This design was run with modified .lib files in place of the original ASAP7 PDK's. Gate delays, capacitances and power were changed (see the excerpt below), so these are not the results of the original ASAP7. The PDK's .lef, .gds and wire RC files are unchanged.

**src/rtl/mem_arbiter.sv**
```systemverilog
// Round-robin arbiter and fixed-latency sequencer sharing one unified memory
// between the CPU port and the DMA/loader port.
module mem_arbiter #(
    parameter int unsigned AW  = 32,
    parameter int unsigned DW  = 32,
    parameter int unsigned LAT = 1
) (
    input  logic          clk,
    input  logic          reset,
    input  logic          cpu_req,
    input  logic          cpu_we,
    input  logic [AW-1:0] cpu_addr,
    input  logic [DW-1:0] cpu_wdata,
    output logic          cpu_ack,
    output logic [DW-1:0] cpu_rdata,
    output logic          cpu_stall,
    input  logic          dma_req,
    input  logic          dma_we,
    input  logic [AW-1:0] dma_addr,
    input  logic [DW-1:0] dma_wdata,
    output logic          dma_ack,
    output logic [DW-1:0] dma_rdata,
    output logic          mem_en,
    output logic          mem_we,
    output logic [AW-1:0] mem_addr,
    output logic [DW-1:0] mem_wdata,
    input  logic [DW-1:0] mem_rdata,
    output logic          busy,
    output logic          owner
);

    localparam int unsigned CW = 3;

    typedef enum logic [1:0] {IDLE, ACCESS, WAIT, ACK} state_t;

    state_t        state, state_nx;
    logic [CW-1:0] cnt, cnt_nx;
    logic          owner_nx, mem_en_nx, mem_we_nx, busy_nx;
    logic          cpu_ack_nx, dma_ack_nx, grant_dma;
    logic [AW-1:0] mem_addr_nx;
    logic [DW-1:0] mem_wdata_nx, cpu_rdata_nx, dma_rdata_nx;

    assign cpu_stall = cpu_req & ~cpu_ack;

    // DMA wins only when the CPU is idle or the CPU held the last grant
    assign grant_dma = dma_req & (~cpu_req | ~owner);

    always_comb begin
        state_nx     = state;
        cnt_nx       = cnt;
        owner_nx     = owner;
        mem_en_nx    = 1'b0;
        mem_we_nx    = mem_we;
        mem_addr_nx  = mem_addr;
        mem_wdata_nx = mem_wdata;
        cpu_ack_nx   = 1'b0;
        dma_ack_nx   = 1'b0;
        cpu_rdata_nx = cpu_rdata;
        dma_rdata_nx = dma_rdata;

        case (state)
            IDLE: begin
                if (cpu_req || dma_req) begin
                    owner_nx     = grant_dma;
                    mem_we_nx    = grant_dma ? dma_we    : cpu_we;
                    mem_addr_nx  = grant_dma ? dma_addr  : cpu_addr;
                    mem_wdata_nx = grant_dma ? dma_wdata : cpu_wdata;
                    mem_en_nx    = 1'b1;
                    state_nx     = ACCESS;
                end
            end
            ACCESS: begin
                cnt_nx   = CW'(LAT - 1);
                state_nx = WAIT;
            end
            WAIT: begin
                if (cnt == '0) begin
                    if (!mem_we) begin
                        if (owner) dma_rdata_nx = mem_rdata;
                        else       cpu_rdata_nx = mem_rdata;
                    end
                    cpu_ack_nx = ~owner;
                    dma_ack_nx = owner;
                    state_nx   = ACK;
                end else begin
                    cnt_nx = cnt - CW'(1);
                end
            end
            ACK:     state_nx = IDLE;
            default: state_nx = IDLE;
        endcase

        busy_nx = (state_nx != IDLE);
    end

    always_ff @(posedge clk or negedge reset) begin
        if (!reset) begin
            state     <= IDLE;
            cnt       <= '0;
            owner     <= 1'b1;
            mem_en    <= 1'b0;
            mem_we    <= 1'b0;
            mem_addr  <= '0;
            mem_wdata <= '0;
            cpu_ack   <= 1'b0;
            dma_ack   <= 1'b0;
            cpu_rdata <= '0;
            dma_rdata <= '0;
            busy      <= 1'b0;
        end else begin
            state     <= state_nx;
            cnt       <= cnt_nx;
            owner     <= owner_nx;
            mem_en    <= mem_en_nx;
            mem_we    <= mem_we_nx;
            mem_addr  <= mem_addr_nx;
            mem_wdata <= mem_wdata_nx;
            cpu_ack   <= cpu_ack_nx;
            dma_ack   <= dma_ack_nx;
            cpu_rdata <= cpu_rdata_nx;
            dma_rdata <= dma_rdata_nx;
            busy      <= busy_nx;
        end
    end

endmodule

```
**config.mk**
```make
export PLATFORM = asap7
export DESIGN_NAME = mem_arbiter
export DESIGN_NICKNAME = d
export VERILOG_FILES = /design/src/rtl/mem_arbiter.sv
export SDC_FILE = /design/constraint.sdc
export NUM_CORES = 1
export LEC_CHECK = 0
export BUFFER_PORTS_ARGS = -buffer_cell BUFx2_ASAP7_75t_R
export CORE_MARGIN = 1
export CORE_UTILIZATION = 50
export CORNER = WC
export CTS_CLUSTER_DIAMETER = 20
export DETAILED_ROUTE_END_ITERATION = 7
export PLACE_DENSITY = 0.87
export SLEW_MARGIN = 20
export SYNTH_ARGS = -nofsm -noshare
export SYNTH_HDL_FRONTEND = slang
export SYNTH_SLANG_ARGS = --single-unit
export TNS_END_PERCENT = 50
export WC_NLDM_LIB_FILES = /design/modified/asap7sc7p5t_AO_RVT_SS_nldm_211120.lib /design/modified/asap7sc7p5t_INVBUF_RVT_SS_nldm_220122.lib /design/modified/asap7sc7p5t_OA_RVT_SS_nldm_211120.lib /design/modified/asap7sc7p5t_SIMPLE_RVT_SS_nldm_211120.lib /design/modified/asap7sc7p5t_SEQ_RVT_SS_nldm_220123.lib
```
**constraint.sdc**
```tcl
# times in ps, capacitances in fF
create_clock -name clk -period 930 [get_ports clk]
set_clock_uncertainty 15 [all_clocks]
set_input_delay 0 -clock clk [delete_from_list [all_inputs] [get_ports clk]]
set_output_delay 0 -clock clk [all_outputs]
set_load 1 [all_outputs]
```
**asap7_excerpts/config.mk**
```make
# From asap7/config.mk (excerpt)
# The design's config.mk overrides what is set with ?=.
export DONT_USE_CELLS          = *x1p*_ASAP7* *xp*_ASAP7*
export DONT_USE_CELLS          += SDF* ICG*
export PLACE_DENSITY ?= 0.60
export MIN_ROUTING_LAYER       ?= M2
export MIN_CLK_ROUTING_LAYER   ?= M4
export MAX_ROUTING_LAYER       ?= M7
```
**asap7_excerpts/tech.lef**
```lef
# From asap7/lef/asap7_tech_1x_201209.lef (excerpt)
LAYER M1
  TYPE ROUTING ;
  DIRECTION VERTICAL ;
  PITCH 0.036 ;
  WIDTH 0.018 ;
END M1
LAYER M2
  TYPE ROUTING ;
  DIRECTION HORIZONTAL ;
  WIDTH 0.018 ;
  PITCH 0.045 0.036 ;
END M2
LAYER M3
  TYPE ROUTING ;
  DIRECTION VERTICAL ;
  PITCH 0.036 ;
  WIDTH 0.018 ;
END M3
LAYER M4
  TYPE ROUTING ;
  DIRECTION HORIZONTAL ;
  PITCH 0.048 ;
  WIDTH 0.024 ;
END M4
LAYER M5
  TYPE ROUTING ;
  DIRECTION VERTICAL ;
  PITCH 0.048 ;
  WIDTH 0.024 ;
END M5
LAYER M6
  TYPE ROUTING ;
  DIRECTION HORIZONTAL ;
  PITCH 0.064 ;
  WIDTH 0.032 ;
END M6
LAYER M7
  TYPE ROUTING ;
  DIRECTION VERTICAL ;
  PITCH 0.064 ;
  WIDTH 0.032 ;
  TYPE ROUTING ;
  DIRECTION VERTICAL ;
END M7
# From asap7/lef/asap7sc7p5t_28_R_1x_220121a.lef (excerpt)
SITE asap7sc7p5t
  CLASS CORE ;
  SIZE 0.054 BY 0.270 ;
END asap7sc7p5t
```
**asap7_excerpts/setRC.tcl**
```tcl
# From asap7/setRC.tcl (excerpt)
# kohm/um and fF/um, for estimates until the routed wires are extracted.
set_layer_rc -layer M2 -resistance 4.62311E-02 -capacitance 1.84542E-01
set_layer_rc -layer M3 -resistance 3.63251E-02 -capacitance 1.53955E-01
set_layer_rc -layer M4 -resistance 2.03083E-02 -capacitance 1.89434E-01
set_layer_rc -layer M5 -resistance 1.93005E-02 -capacitance 1.71593E-01
set_layer_rc -layer M6 -resistance 1.18619E-02 -capacitance 1.76146E-01
set_layer_rc -layer M7 -resistance 1.25311E-02 -capacitance 1.47030E-01
set_wire_rc -signal -resistance 3.23151E-02 -capacitance 1.73323E-01
set_wire_rc -clock -resistance 5.13971E-02 -capacitance 1.44549E-01
```
**asap7_excerpts/modified/cells.lib**
```liberty
/* Modified .lib (not the original ASAP7 values) */
/* An excerpt, not the whole library; the values are the modified ones that the flow read. Cells:
   for some kinds of gate, the type with the most total area after synthesis of run 1. Some cells of
   the worst setup path after layout of run 1 are included. Delay tables are given for some arcs of
   that path, cut to the rows and columns near its slews and loads. Of an arc's conditions, only
   those that set its delay on the path are kept. Further tables are examples, with their first few
   index points only. Units and nominal conditions, the same in each file, are given once. Other
   cells, attributes and tables are omitted. */
/* /design/modified/asap7sc7p5t_AO_RVT_SS_nldm_211120.lib (modified) */
library (asap7sc7p5t_AO_RVT_SS_nldm_211120) {
  delay_model : table_lookup;
  capacitive_load_unit (1,ff);
  leakage_power_unit : "1pW";
  time_unit : "1ps";
  voltage_unit : "1V";
  nom_voltage : 0.63;
  lu_table_template (delay_template_7x7_x1) {
    variable_1 : input_net_transition;
    variable_2 : total_output_net_capacitance;
  }
  power_lut_template (power_template_7x7_x1) {
    variable_1 : input_transition_time;
    variable_2 : total_output_net_capacitance;
  }
  cell (AO21x1_ASAP7_75t_R) {
    area : 0.08748;
    leakage_power () {
      value : 2042.33;
    }
    pin (Y) {
      direction : output;
      function : "(A1 * A2) + (B)";
      max_capacitance : 46.08;
      internal_power () {
        related_pin : "B";
        when : "(!A1 * !A2)";
        rise_power (power_template_7x7_x1) {
          index_1 ("5, 10, 20");
          index_2 ("0.72, 1.44");
          values ( \
            "0.0941268, 0.0972146", \
            "0.0914003, 0.0946076", \
            "0.0863873, 0.0892251" \
          );
        }
      }
    }
    pin (A1) {
      direction : input;
      capacitance : 0.704873;
    }
    pin (A2) {
      direction : input;
      capacitance : 0.723705;
    }
    pin (B) {
      direction : input;
      capacitance : 0.724923;
    }
  }
  cell (AO21x2_ASAP7_75t_R) {
    area : 0.10206;
    pin (Y) {
      direction : output;
      function : "(A1 * A2) + (B)";
      max_capacitance : 92.16;
      timing () {
        related_pin : "A1";
        timing_sense : positive_unate;
        timing_type : combinational;
        cell_rise (delay_template_7x7_x1) {
          index_1 ("40, 80, 160");
          index_2 ("23.04, 46.08");
          values ( \
            "106.494, 178.148", \
            "114.412, 186.057", \
            "126.061, 197.633" \
          );
        }
      }
    }
    pin (A1) {
      direction : input;
      capacitance : 0.705486;
    }
    pin (A2) {
      direction : input;
      capacitance : 0.72567;
    }
    pin (B) {
      direction : input;
      capacitance : 0.726495;
    }
  }
}
/* /design/modified/asap7sc7p5t_INVBUF_RVT_SS_nldm_220122.lib (modified) */
library (asap7sc7p5t_INVBUF_RVT_SS_nldm_211120) {
  lu_table_template (delay_template_7x7_x1) {
    variable_1 : input_net_transition;
    variable_2 : total_output_net_capacitance;
  }
  cell (BUFx2_ASAP7_75t_R) {
    area : 0.0729;
    leakage_power () {
      value : 2376.23;
    }
    pin (Y) {
      direction : output;
      function : "A";
      max_capacitance : 92.16;
      timing () {
        related_pin : "A";
        timing_sense : positive_unate;
        timing_type : combinational;
        cell_rise (delay_template_7x7_x1) {
          index_1 ("10, 20, 40");
          index_2 ("1.44, 2.88");
          values ( \
            "26.8303, 32.2581", \
            "30.4949, 35.8738", \
            "37.436, 42.8358" \
          );
        }
      }
    }
    pin (A) {
      direction : input;
      capacitance : 0.71923;
    }
  }
  cell (INVx1_ASAP7_75t_R) {
    area : 0.04374;
    leakage_power () {
      value : 1209.24;
    }
    pin (Y) {
      direction : output;
      function : "!A";
      max_capacitance : 46.08;
    }
    pin (A) {
      direction : input;
      capacitance : 0.654006;
    }
  }
  cell (INVx2_ASAP7_75t_R) {
    area : 0.05832;
    pin (Y) {
      direction : output;
      function : "!A";
      max_capacitance : 92.16;
      timing () {
        related_pin : "A";
        timing_sense : negative_unate;
        timing_type : combinational;
        cell_rise (delay_template_7x7_x1) {
          index_1 ("80, 160");
          index_2 ("2.88, 5.76");
          values ( \
            "50.8822, 71.6907", \
            "67.3337, 96.2937" \
          );
        }
      }
    }
    pin (A) {
      direction : input;
      capacitance : 1.25358;
    }
  }
}
/* /design/modified/asap7sc7p5t_OA_RVT_SS_nldm_211120.lib (modified) */
library (asap7sc7p5t_OA_RVT_SS_nldm_211120) {
  lu_table_template (delay_template_7x7_x1) {
    variable_1 : input_net_transition;
    variable_2 : total_output_net_capacitance;
  }
  power_lut_template (power_template_7x7_x1) {
    variable_1 : input_transition_time;
    variable_2 : total_output_net_capacitance;
  }
  cell (OA22x2_ASAP7_75t_R) {
    area : 0.1458;
    leakage_power () {
      value : 5341.75;
    }
    pin (Y) {
      direction : output;
      function : "(A1 * B1) + (A1 * B2) + (A2 * B1) + (A2 * B2)";
      max_capacitance : 92.16;
      timing () {
        related_pin : "B1";
        timing_sense : positive_unate;
        timing_type : combinational;
        when : "(A1 * !A2 * !B2)";
        cell_rise (delay_template_7x7_x1) {
          index_1 ("10, 20, 40");
          index_2 ("1.44, 2.88, 5.76");
          values ( \
            "34.1132, 40.0736, 50.4371", \
            "36.8664, 42.8165, 53.1764", \
            "42.1865, 48.1347, 58.4916" \
          );
        }
      }
      internal_power () {
        related_pin : "B2";
        when : "(!A1 * A2 * !B1)";
        rise_power (power_template_7x7_x1) {
          index_1 ("5, 10");
          index_2 ("1.44, 2.88, 5.76");
          values ( \
            "0.167974, 0.175227, 0.18219", \
            "0.165821, 0.17278, 0.179909" \
          );
        }
      }
    }
    pin (A1) {
      direction : input;
      capacitance : 0.702658;
    }
    pin (A2) {
      direction : input;
      capacitance : 0.755686;
    }
    pin (B1) {
      direction : input;
      capacitance : 0.640442;
    }
    pin (B2) {
      direction : input;
      capacitance : 0.713543;
    }
  }
}
/* /design/modified/asap7sc7p5t_SIMPLE_RVT_SS_nldm_211120.lib (modified) */
library (asap7sc7p5t_SIMPLE_RVT_SS_nldm_211120) {
  lu_table_template (delay_template_7x7_x1) {
    variable_1 : input_net_transition;
    variable_2 : total_output_net_capacitance;
  }
  cell (AND2x2_ASAP7_75t_R) {
    area : 0.08748;
    leakage_power () {
      value : 5126.7;
    }
    pin (Y) {
      direction : output;
      function : "(A * B)";
      max_capacitance : 92.16;
      timing () {
        related_pin : "B";
        timing_sense : positive_unate;
        timing_type : combinational;
        cell_rise (delay_template_7x7_x1) {
          index_1 ("80, 160, 320");
          index_2 ("1.44, 2.88");
          values ( \
            "79.3245, 88.8529", \
            "100.099, 110.013", \
            "126.882, 137.904" \
          );
        }
      }
    }
    pin (A) {
      direction : input;
      capacitance : 0.60412;
    }
    pin (B) {
      direction : input;
      capacitance : 0.662024;
    }
  }
  cell (NAND2x1_ASAP7_75t_R) {
    area : 0.08748;
    leakage_power () {
      value : 1958.21;
    }
    pin (Y) {
      direction : output;
      function : "(!A) + (!B)";
      max_capacitance : 46.08;
      timing () {
        related_pin : "A";
        timing_sense : negative_unate;
        timing_type : combinational;
        cell_rise (delay_template_7x7_x1) {
          index_1 ("5, 10, 20");
          index_2 ("0.72, 1.44");
          values ( \
            "18.8702, 24.8537", \
            "20.943, 26.9779", \
            "25.4027, 31.401" \
          );
        }
      }
    }
    pin (A) {
      direction : input;
      capacitance : 1.07288;
    }
    pin (B) {
      direction : input;
      capacitance : 1.07236;
    }
  }
  cell (NOR2x1_ASAP7_75t_R) {
    area : 0.08748;
    leakage_power () {
      value : 2650.96;
    }
    pin (Y) {
      direction : output;
      function : "(!A * !B)";
      max_capacitance : 46.08;
      timing () {
        related_pin : "A";
        timing_sense : negative_unate;
        timing_type : combinational;
        cell_rise (delay_template_7x7_x1) {
          index_1 ("5, 10");
          index_2 ("0.72, 1.44");
          values ( \
            "14.2236, 18.9667", \
            "15.8883, 20.6666" \
          );
        }
      }
    }
    pin (A) {
      direction : input;
      capacitance : 1.15645;
    }
    pin (B) {
      direction : input;
      capacitance : 1.17545;
    }
  }
  cell (OR2x2_ASAP7_75t_R) {
    area : 0.08748;
    leakage_power () {
      value : 2118.59;
    }
    pin (Y) {
      direction : output;
      function : "(A) + (B)";
      max_capacitance : 92.16;
      timing () {
        related_pin : "A";
        timing_sense : positive_unate;
        timing_type : combinational;
        cell_rise (delay_template_7x7_x1) {
          index_1 ("5, 10, 20");
          index_2 ("1.44, 2.88, 5.76");
          values ( \
            "31.8056, 38.2752, 49.9846", \
            "34.1016, 40.565, 52.3112", \
            "38.452, 44.8987, 56.6167" \
          );
        }
      }
    }
    pin (A) {
      direction : input;
      capacitance : 0.629135;
    }
    pin (B) {
      direction : input;
      capacitance : 0.647472;
    }
  }
  cell (TIEHIx1_ASAP7_75t_R) {
    area : 0.04374;
    leakage_power () {
      value : 1.45579;
    }
    pin (H) {
      direction : output;
      function : "1";
    }
  }
  cell (XOR2x2_ASAP7_75t_R) {
    area : 0.16038;
    leakage_power () {
      value : 3719.43;
    }
    pin (Y) {
      direction : output;
      function : "(A * !B) + (!A * B)";
      max_capacitance : 92.16;
      timing () {
        related_pin : "A";
        timing_sense : positive_unate;
        timing_type : combinational;
        when : "!B";
        cell_rise (delay_template_7x7_x1) {
          index_1 ("5, 10");
          index_2 ("1.44, 2.88");
          values ( \
            "33.3685, 39.5361", \
            "34.8399, 40.9943" \
          );
        }
      }
    }
    pin (A) {
      direction : input;
      capacitance : 1.22852;
    }
    pin (B) {
      direction : input;
      capacitance : 1.30668;
    }
  }
}
/* /design/modified/asap7sc7p5t_SEQ_RVT_SS_nldm_220123.lib (modified) */
library (asap7sc7p5t_SEQ_RVT_SS_nldm_220123) {
  lu_table_template (delay_template_7x7) {
    variable_1 : input_net_transition;
    variable_2 : total_output_net_capacitance;
  }
  power_lut_template (passive_power_template_7x1) {
    variable_1 : input_transition_time;
  }
  cell (DFFASRHQNx1_ASAP7_75t_R) {
    area : 0.37908;
    leakage_power () {
      value : 7688.43;
    }
    pin (QN) {
      direction : output;
      function : "IQN";
      max_capacitance : 46.08;
      timing () {
        related_pin : "CLK";
        timing_sense : non_unate;
        timing_type : rising_edge;
        cell_fall (delay_template_7x7) {
          index_1 ("10, 20, 40");
          index_2 ("2.88, 5.76, 11.52");
          values ( \
            "113.153, 135.126, 170.117", \
            "117.093, 139.076, 174.046", \
            "124.491, 146.459, 181.467" \
          );
        }
      }
    }
    pin (CLK) {
      direction : input;
      capacitance : 0.624934;
      internal_power () {
        when : "(!D * !RESETN * !SETN * !QN)";
        rise_power (passive_power_template_7x1) {
          index_1 ("5, 10");
          values ( \
            "0.235617, 0.233873" \
          );
        }
      }
    }
    pin (D) {
      direction : input;
      capacitance : 0.760048;
    }
    pin (RESETN) {
      direction : input;
      capacitance : 1.0138;
    }
    pin (SETN) {
      direction : input;
      capacitance : 1.47803;
    }
    ff (IQN,IQNN) {
      clear : "!SETN";
      clocked_on : "CLK";
      next_state : "!D";
      preset : "!RESETN";
    }
  }
}
```
The following results are with the modified .lib, not the original.
Use of the excerpt's cells after synthesis of run 1
instances and area
  library cell      count  area of all instances (um^2)
  DFFASRHQNx1       139    52.692
  AO21x1            132    11.547
  OA22x2            65     9.477
  INVx1             141    6.167
  AND2x2            68     5.949
  NOR2x1            64     5.599
  BUFx2             29     2.114
  NAND2x1           4      0.350
  OR2x2             2      0.175
  XOR2x2            1      0.160
  INVx2             2      0.117
  TIEHIx1           1      0.044
  other types (13)  30     4.928
  total             678    99.319

Worst setup path after layout of run 1, arc by arc
With extracted wires. A load is pins plus wire; the timer also models wire resistance, so a delay can differ from the table's value at that load.

start of the path
  path type = reg2reg
  launch clock arrival = 148.2 ps

arcs
  library cell  pins       transitions   input wire delay (ps)  slew at the input (ps)  fanout  output load (fF)  arc delay (ps)
  DFFASRHQNx1   CLK -> QN  rise -> fall  0.0                    30.8                    4       4.66              134.3
  INVx2         A -> Y     fall -> rise  0.8                    86.7                    5       5.29              69.9
  AO21x2        A1 -> Y    rise -> rise  0.6                    87.8                    30      26.77             121.2
  BUFx3         A -> Y     rise -> rise  8.2                    207.1                   36      32.04             126.6
  AND2x2        B -> Y     rise -> rise  14.8                   181.0                   1       1.18              101.8
  BUFx2         A -> Y     rise -> rise  0.2                    36.8                    1       0.71              33.6
  OA22x2        B1 -> Y    rise -> rise  0.1                    12.5                    1       1.15              33.6
  BUFx2         A -> Y     rise -> rise  0.1                    25.0                    1       1.43              32.1

at the end point
  arrival time = 826.2 ps
  required time = 1031.9 ps
  setup slack = 205.7 ps

The following results are with the modified .lib, not the original.
==> results.cfg, run 1 <==
[timing]
slew_viol_final = 0
hold_ws_ps = -55.1
setup_slack_ps = 206
maxSlewHeadroom_pct = 20.8
finalSetupViolations = 0
rsz0062_at_grt = false
fmax_mhz = 1380
tightest_slew_ps = 254
fin_crit_sh_pct = 77.9
hold_viol = 38
min_period_ps = 724
setup-tns-final_ps = 0

[worst_hold_path]
hold_start = cpu_wdata[20]
hold_depth = 4
hp-class = in2reg
min_to = mem_wdata[20]

[yosys]
yosys.cell_types.count = 25
ys_seq_elements = 139
syn_inst = 678
synth_area_um2 = 99.3
syn_avg_cell_area_um2 = 0.146
yosysWarnings = 1
yosysSeqAreaShare_pct = 53.1

[critical_path]
reg2reg_depth = 7
cp-end-kind = flop
crit-reg2reg-launch = owner
start_kind = flop
critPathKind = reg2reg
critPathMaxFanout = 36
rrSetupSlack_ps = 206
cp.arrival_ps = 826
worstReg2RegEnd = mem_wdata[16]
cp_data_required_time_ps = 1032

[route]
dr_wl_m4_um = 651
route.m3.wl_mm = 2.30
highest_layer = M7
ant_nets = 0
wl_mm = 4.38
routedWlPerCell_um = 2.50
num_vias = 11600
drcViolationCount = 0
dr.pass1.iters = 4
m2Wirelength_mm = 1.02
detail_route.iter0.violations = 354
viasPerCell = 6.59

[die]
rows = 51
design.core.area_um2 = 193
dieHeight_um = 16.1
start_util_pct = 51.4
die_w_um = 16.1
dieArea_um2 = 259
ios = 301

[global_routing]
first_global_vias = 9093
grt_usage_pct = 14.4
grt_pass1_wl_mm = 4.73
grt_max_degree = 85
overflow = 0

[run_status]
status = finished, violations left
violations = hold timing

[pwr]
power.density_mw_per_mm2 = 7070
pwr-share-seq_pct = 25.5
clock_power_share_pct = 18.7
p_comb_share_pct = 55.8
switching_share_pct = 32.5
intPower_w = 0.000831
ir_drop_mv = 3.20
p_leak_nw = 2800
p_switching_w = 0.000402

[clock_tree]
cts_max_level = 4
clock_latency_ps = 148
cts_setup_buffers = 0
clk_pin_slew_worst_paths_ps = 34
cts_root_buffer = BUFx4
cts_tree = built
clockBufferDepth = 2
ctsHoldBuffers = 243
cts_buffers = 17
cts.sinks = 139

[run]
drv_cap = 0

[finish]
diodes = 0
area_growth_pct = 75.8
final_cell_mix = BUFx2, INVx1, DFFASRHQNx1, TIEHIx1, AO21x1
fill_cells = 544
final_common_cell = BUFx2
final_nets = 1808
drive_gt1_share_pct = 62.4

[place]
place_ws_ps = 296
post-dp-hpwl_mm = 1.76
port_buffers = 300
gp_congestion = 0.577
## metrics by stage
stage	total power, W	hold slack (ps)	area (um2)	instances	utilization, %
after global placement	0.000759	24.6	126	1181	65.3
after global routing	0.00125	-58.6	175	1757	90.3
after detailed placement	0.000764	25.0	126	1181	65.3
final	0.00123	-55.1	175	1757	90.3
after floorplan	0.000620	-60.8	105	816	-
after CTS	0.00106	-101	151	1456	78.3
## flip-flops by register name, indices dropped and copies added, names as in the netlist
signal	cells
cpu_rdata	32
dma_rdata	32
mem_addr	32
mem_wdata	32
cnt	3
state	2
busy	1
cpu_ack	1
dma_ack	1
mem_en	1
mem_we	1
owner	1
## synthesized netlist by cell type
cell	instances	area share, %
OR2x2	2	0.18
AND3x4	1	0.21
OA22x2	65	9.5
BUFx2	29	2.1
BUFx6f	1	0.15
INVx1	141	6.2
BUFx10	2	0.41
INVx2	2	0.12
AND2x2	68	6.0
NAND2x1	4	0.35
BUFx4f	6	0.70
NOR2x1	64	5.6
AND3x1	3	0.26
AO221x1	1	0.15
XOR2x2	1	0.16
AO21x1	132	12
BUFx12f	6	1.6
BUFx3	1	0.088
AOI211x1	1	0.18
AND5x2	2	0.59
DFFASRHQNx1	139	53
OA21x2	4	0.41
AOI21x1	1	0.12
TIEHIx1	1	0.044
OA211x2	1	0.12
## critical path, stage by stage (launching register included)
cell and delay [ps]:
DFFASRHQNx1 134, INVx2 70, AO21x2 121, BUFx3 127
AND2x2 102, BUFx2 34, OA22x2 34, BUFx2 32
## kinds of logic after synthesis
family / count (synthesis) / synth area share [%]
compound gates: 205 / 22.1
xor+xnor: 1 / 0.161
simple gates: 144 / 13.2
other cells: 1 / 0.0440
flops: 139 / 53.1
buf+inv: 188 / 11.4
## layout make-up
cell class | instances | area (um2) | area share (%)
Tap cell | 102 | 2.97 | 1.70
Timing Repair Buffer | 852 | 63.9 | 36.6
Tie cell | 139 | 6.08 | 3.48
Sequential cell | 139 | 52.7 | 30.2
Clock buffer | 18 | 3.81 | 2.18
Inverter | 143 | 6.34 | 3.63
Multi-Input combinational cell | 350 | 35.3 | 20.2
Clock inverter | 14 | 3.57 | 2.05
## worst max-delay path by stage
stage | depth (start not counted) | from | slack, ps | endpoint
2_1_floorplan | 6 | cnt[0] | 424 | cpu_rdata[2]
3_3_place_gp | 4 | state[1] | 308 | dma_rdata[19]
3_5_place_dp | 4 | state[1] | 296 | dma_rdata[19]
4_1_cts | 6 | state[1] | 266 | dma_rdata[4]
5_1_grt | 7 | owner | 203 | mem_wdata[16]
6_report | 7 | owner | 206 | mem_wdata[16]
## power groups by stage
| stage | clock network, W | logic (W) | registers [W] |
|---|---|---|---|
| after global routing | 0.000234 | 0.000702 | 0.000317 |
| after CTS | 0.000226 | 0.000528 | 0.000308 |
| after global placement | 0 | 0.000449 | 0.000310 |
| final | 0.000230 | 0.000689 | 0.000315 |
| after detailed placement | 0 | 0.000453 | 0.000311 |
| after floorplan | 0 | 0.000316 | 0.000304 |
## routing by layer
layer,track usage [%],up-vias
M6,0,4
M2,27.2,5802
M3,29.3,1498
M7,0,-
M1,-,3929
M5,6.96,6
M4,7.26,338
Power figures use the tool's default switching activity.
==> run 2: changes to the inputs <==
- ABC_AREA: default -> 1
- PLACE_DENSITY: 0.87 -> 0.85
- clock period: 930 -> 670 ps (I/O delays scaled with it)
The following results are with the modified .lib, not the original.
==> results.cfg, run 2 <==
[timing]
rsz0062_at_grt = false
maxSlewHeadroom_pct = 14.6
min_period_ps = 645
setup-tns-final_ps = 0
tightest_slew_ps = 273
fmax_mhz = 1550
fin_crit_sh_pct = 96.3
hold_viol = 26
finalSetupViolations = 0
slew_viol_final = 0
hold_ws_ps = -64.4

[clock_tree]
cts_root_buffer = BUFx4
cts_tree = built
ctsHoldBuffers = 297
clock_latency_ps = 154
clockBufferDepth = 2
cts.sinks = 139
cts_setup_buffers = 0
cts_buffers = 17
cts_max_level = 4
clk_pin_slew_worst_paths_ps = 31

[finish]
final_area_um2 = 206
final_cell_mix = BUFx2, INVx1, AOI21x1
stdcell_count = 2122
final_common_cell = BUFx2
area_growth_pct = 68.4
diodes = 0
final_nets = 2161
drive_gt1_share_pct = 52.4

[run]
drv_cap = 0

[critical_path]
crit_chain = OA21x2 > BUFx10 > NAND2x1 > BUFx2 > AOI21x1 > BUFx2 > BUFx2
start_kind = flop
critPathKind = reg2reg
cp_data_required_time_ps = 768
cp-end-kind = flop
cp.arrival_ps = 743
critPathMaxFanout = 55
critical-path-max-stage-delay_ps = 137
cpMaxStageDelayCell = DFFASRHQNx1
crit_start = owner
crit-reg2reg-launch = owner
path_common_cell = BUFx2

[route]
viasPerCell = 6.47
routedWlPerCell_um = 2.29
num_vias = 13700
wl_mm = 4.87
detail_route.iter0.violations = 213
ant_nets = 0
drcViolationCount = 0
dr.pass1.iters = 4

[yosys]
synth.top_cell.area_share_pct = 43.1
synth_commonest_cells = INVx1, AOI21x1, DFFASRHQNx1, NOR2x1, NAND2x1
synth.largest_area_cell = DFFASRHQNx1
synth_area_um2 = 122
yosysSeqAreaShare_pct = 43.1
yosys-top-cells-area = DFFASRHQNx1, AOI21x1, NOR2x1
synthFlopType = DFFASRHQNx1
synth-async-reset-ratio_pct = 100
ys_seq_elements = 139
syn_avg_cell_area_um2 = 0.132
yosys.cell_count.top_type = INVx1
syn_inst = 923
yosys.cell_types.count = 21
yosysWarnings = 1

[die]
ios = 301
design.core.area_um2 = 240
dieArea_um2 = 311
die_w_um = 17.6
rows = 57
dieHeight_um = 17.6
start_util_pct = 50.9

[place]
placedCellCount = 1433
port_buffers = 300
placed_area_um2 = 151
post-dp-hpwl_mm = 2.09
gp_congestion = 0.573

[global_routing]
grt_pass1_wl_mm = 5.28
overflow = 0
grt_usage_pct = 13.3
grt_max_degree = 69
first_global_vias = 10700

[worst_hold_path]
hold_start = cpu_wdata[6]
hp-class = in2reg

[run_status]
status = finished, violations left
violations = hold timing

[pwr]
ir_drop_mv = 5.66
power.density_mw_per_mm2 = 9670
p_leak_nw = 2960
## run 2: changes by cell type in the layout (fill, tap and decap cells not counted), moves of 32 or more
cell     delta
NAND2x1    +64
AO31x2     +32
AND2x2     -68
NOR2x1     +75
INVx1      +95
OA22x2     -65
BUFx2     +115
AO21x1    -129
OAI21x1    +34
AOI21x1   +195
## run 2: power by group
| group | switching (W) | total (W) | internal [W] |
|---|---|---|---|
| clock | 0.000121 | 0.000289 | 0.000168 |
| combinational | 0.000606 | 0.00125 | 0.000642 |
| sequential | 0.0000625 | 0.000449 | 0.000386 |
| total | 0.000790 | 0.00199 | 0.00120 |
## run 2: worst paths after layout
kind,endpoint,slack (ps),depth (start not counted)
worst max-delay path,mem_addr[7],25,7
worst min-delay path,mem_wdata[6],-64,6
worst max register to register,mem_addr[7],25,7
worst min register to register,dma_ack,103,1
max in group asynchronous,mem_addr[10],449,8
min in group asynchronous,dma_rdata[27],5,7
## run 2: per-stage QoR
stage	total power, W	utilization, %	hold WS, ps	worst slack, ps
2_1_floorplan	0.00106	-	-60.8	141
5_1_grt	0.00203	85.7	-63.7	26.7
3_3_place_gp	0.00129	63.0	20.8	106
4_1_cts	0.00174	74.5	-113	56.3
3_5_place_dp	0.00130	63.0	20.6	91.5
6_report	0.00199	85.7	-64.4	24.6
## run 2: cell type report
class / instances / area, um2
Fill cell: 697 / 34.4
Clock buffer: 17 / 3.37
Sequential cell: 139 / 52.7
Tap cell: 114 / 3.32
Clock inverter: 15 / 2.41
Tie cell: 139 / 6.08
Timing Repair Buffer: 973 / 72.8
Multi-Input combinational cell: 486 / 54.6
Inverter: 239 / 10.5
## run 2: worst max-delay path: cells and delay by family, from the launching register on
family                 cells  cell delay, ps
AO/OA/AOI/OAI              2             147
buffers and inverters      4             213
flip-flops                 1             137
AND/OR/NAND/NOR            1              48
## run 2: routing by layer
metal	wire, um	global-route usage (%)
M7	9	0
M6	1	0
M5	338	4.68
M4	743	6.07
M3	2560	28.1
M2	1210	26.6
## run 2: cell families (layout without fill, tap and decap cells)
family / after synthesis / count (layout) / synth area share, %
other: 1 / 139 / 0.0358
flip-flops: 139 / 139 / 43.1
XOR/XNOR: 1 / 1 / 0.131
buffers and inverters: 297 / 1244 / 12.2
AO/OA/AOI/OAI: 268 / 268 / 28.5
AND/OR/NAND/NOR: 217 / 217 / 16.0
==> run 3: changes to the inputs <==
- ABC_AREA: 1 -> 0
- PLACE_DENSITY: 0.85 -> 0.87
The following results are with the modified .lib, not the original.
==> results.cfg, run 3 (synthesis gave the netlist of run 1 again) <==
[finish]
drive_gt1_share_pct = 62.3
stdcell_count = 1755
final_common_cell = BUFx2
diodes = 0
final_cell_mix = BUFx2, INVx1, DFFASRHQNx1, TIEHIx1, AO21x1
final_area_um2 = 174
final_nets = 1806
area_growth_pct = 75.1

[clock_tree]
cts_max_level = 4
cts_buffers = 17
clock_latency_ps = 159
clockBufferDepth = 2
cts_root_buffer = BUFx4
cts.sinks = 139
cts_tree = built
clk_pin_slew_worst_paths_ps = 32

[timing]
setup_slack_ps = 10.7
hold_viol = 38
finalSetupViolations = 0
fmax_mhz = 1520
slew_viol_final = 0
fin_crit_sh_pct = 98.4
setup-tns-final_ps = 0
hold_ws_ps = -77.5
tightest_slew_ps = 244
rsz0062_at_grt = false
min_period_ps = 659
maxSlewHeadroom_pct = 23.7

[die]
ios = 301
die_w_um = 16.1
start_util_pct = 51.4
dieArea_um2 = 259
dieHeight_um = 16.1
design.core.area_um2 = 193
rows = 51

[critical_path]
cp-end-kind = flop
path_common_cell = BUFx2
critPathKind = reg2reg
critical-path-max-stage-delay_ps = 157
critPathMaxFanout = 32
start_kind = flop
cp_data_required_time_ps = 770
cp_num_buf_inv = 3
crit_chain = NAND2x1 > AO21x2 > BUFx2 > AO21x1 > BUFx2 > OA22x2 > BUFx2
crit_family = buffers and inverters
cpMaxStageDelayCell = DFFASRHQNx1
cp.arrival_ps = 759

[route]
dr.pass1.iters = 5
routedWlPerCell_um = 2.54
ant_nets = 0
num_vias = 11700
wl_mm = 4.46
detail_route.iter0.violations = 400
viasPerCell = 6.67
drcViolationCount = 0

[run]
drv_cap = 0

[pwr]
finalPower_w = 0.00172
ir_drop_mv = 4.70
p_leak_nw = 2780
power.density_mw_per_mm2 = 9910

[place]
gp_congestion = 0.569
placed_area_um2 = 126
post-dp-hpwl_mm = 1.78
placedCellCount = 1181
place_ws_ps = 82.0
port_buffers = 300

[global_routing]
grt_usage_pct = 14.3
grt_pass1_wl_mm = 4.71
first_global_vias = 9167
overflow = 0
grt_max_degree = 75

[run_status]
violations = hold timing
status = finished, violations left

[worst_hold_path]
hp-class = in2reg
==> run 3: cell types whose count changed in the layout (fill, tap and decap cells not counted), sizes merged, moves of 34 or more <==
cell	before	now
INV	250	147
AOI21	196	1
OAI21	34	0
BUF	990	869
AO21	1	132
AND2	0	68
NOR2	141	64
OA22	0	65
NAND2	71	4
==> run 3: what timing repair did <==
action / in CTS / in global routing
hold buffers: 245 / 295
endpoints found under the hold margin: 212 / 71
setup buffers: 0 / 0
==> run 3: layout make-up <==
class / instances / area (um2)
fillers: 574 / 19.4
tie cells: 139 / 6.08
repair buffers: 850 / 62.9
well taps: 102 / 2.97
multi-input cells: 350 / 35.3
clock inverters: 13 / 3.40
flip-flops and latches: 139 / 52.7
inverters: 143 / 6.34
clock buffers: 19 / 4.24
==> run 3: metrics by stage <==
step           hold WS, ps  utilization, %
4_1_cts               -100            78.6
5_1_grt              -82.8            90.0
3_5_place_dp          25.2            65.4
2_1_floorplan        -60.8               -
6_report             -77.5            90.0
3_3_place_gp          24.9            65.4
==> run 3: worst paths after layout <==
kind | startpoint | endpoint | slack (ps) | cells after the start
min in group asynchronous | reset | mem_addr[23] | 6 | 6
worst min-delay path | cpu_addr[26] | mem_addr[26] | -77 | 3
worst max-delay path | state[0] | mem_addr[10] | 11 | 7
worst max register to register | state[0] | mem_addr[10] | 11 | 7
max in group asynchronous | reset | owner | 473 | 6
worst min register to register | cpu_rdata[24] | cpu_rdata[24] | 112 | 2
==> run 3: power breakdown <==
group          switching [W]  leakage (nW)  total (W)  internal, W
clock               0.000128           166   0.000340     0.000212
sequential         0.0000715           644   0.000440     0.000368
combinational       0.000359          1970   0.000943     0.000582
==> run 3: layer usage <==
metal  track usage, %  vias up  wire length (um)
M4               7.32      344               646
M6                  0        4                 0
M7                  0        -                11
M1                  -     3925                 -
M3               30.6     1527              2330
M5               5.89        4               454
M2               26.2     5903              1020
==> run 3: worst min-delay path, stage by stage <==
cell    delay [ps]
BUFx2           25
AND2x2          49
OA22x2          40
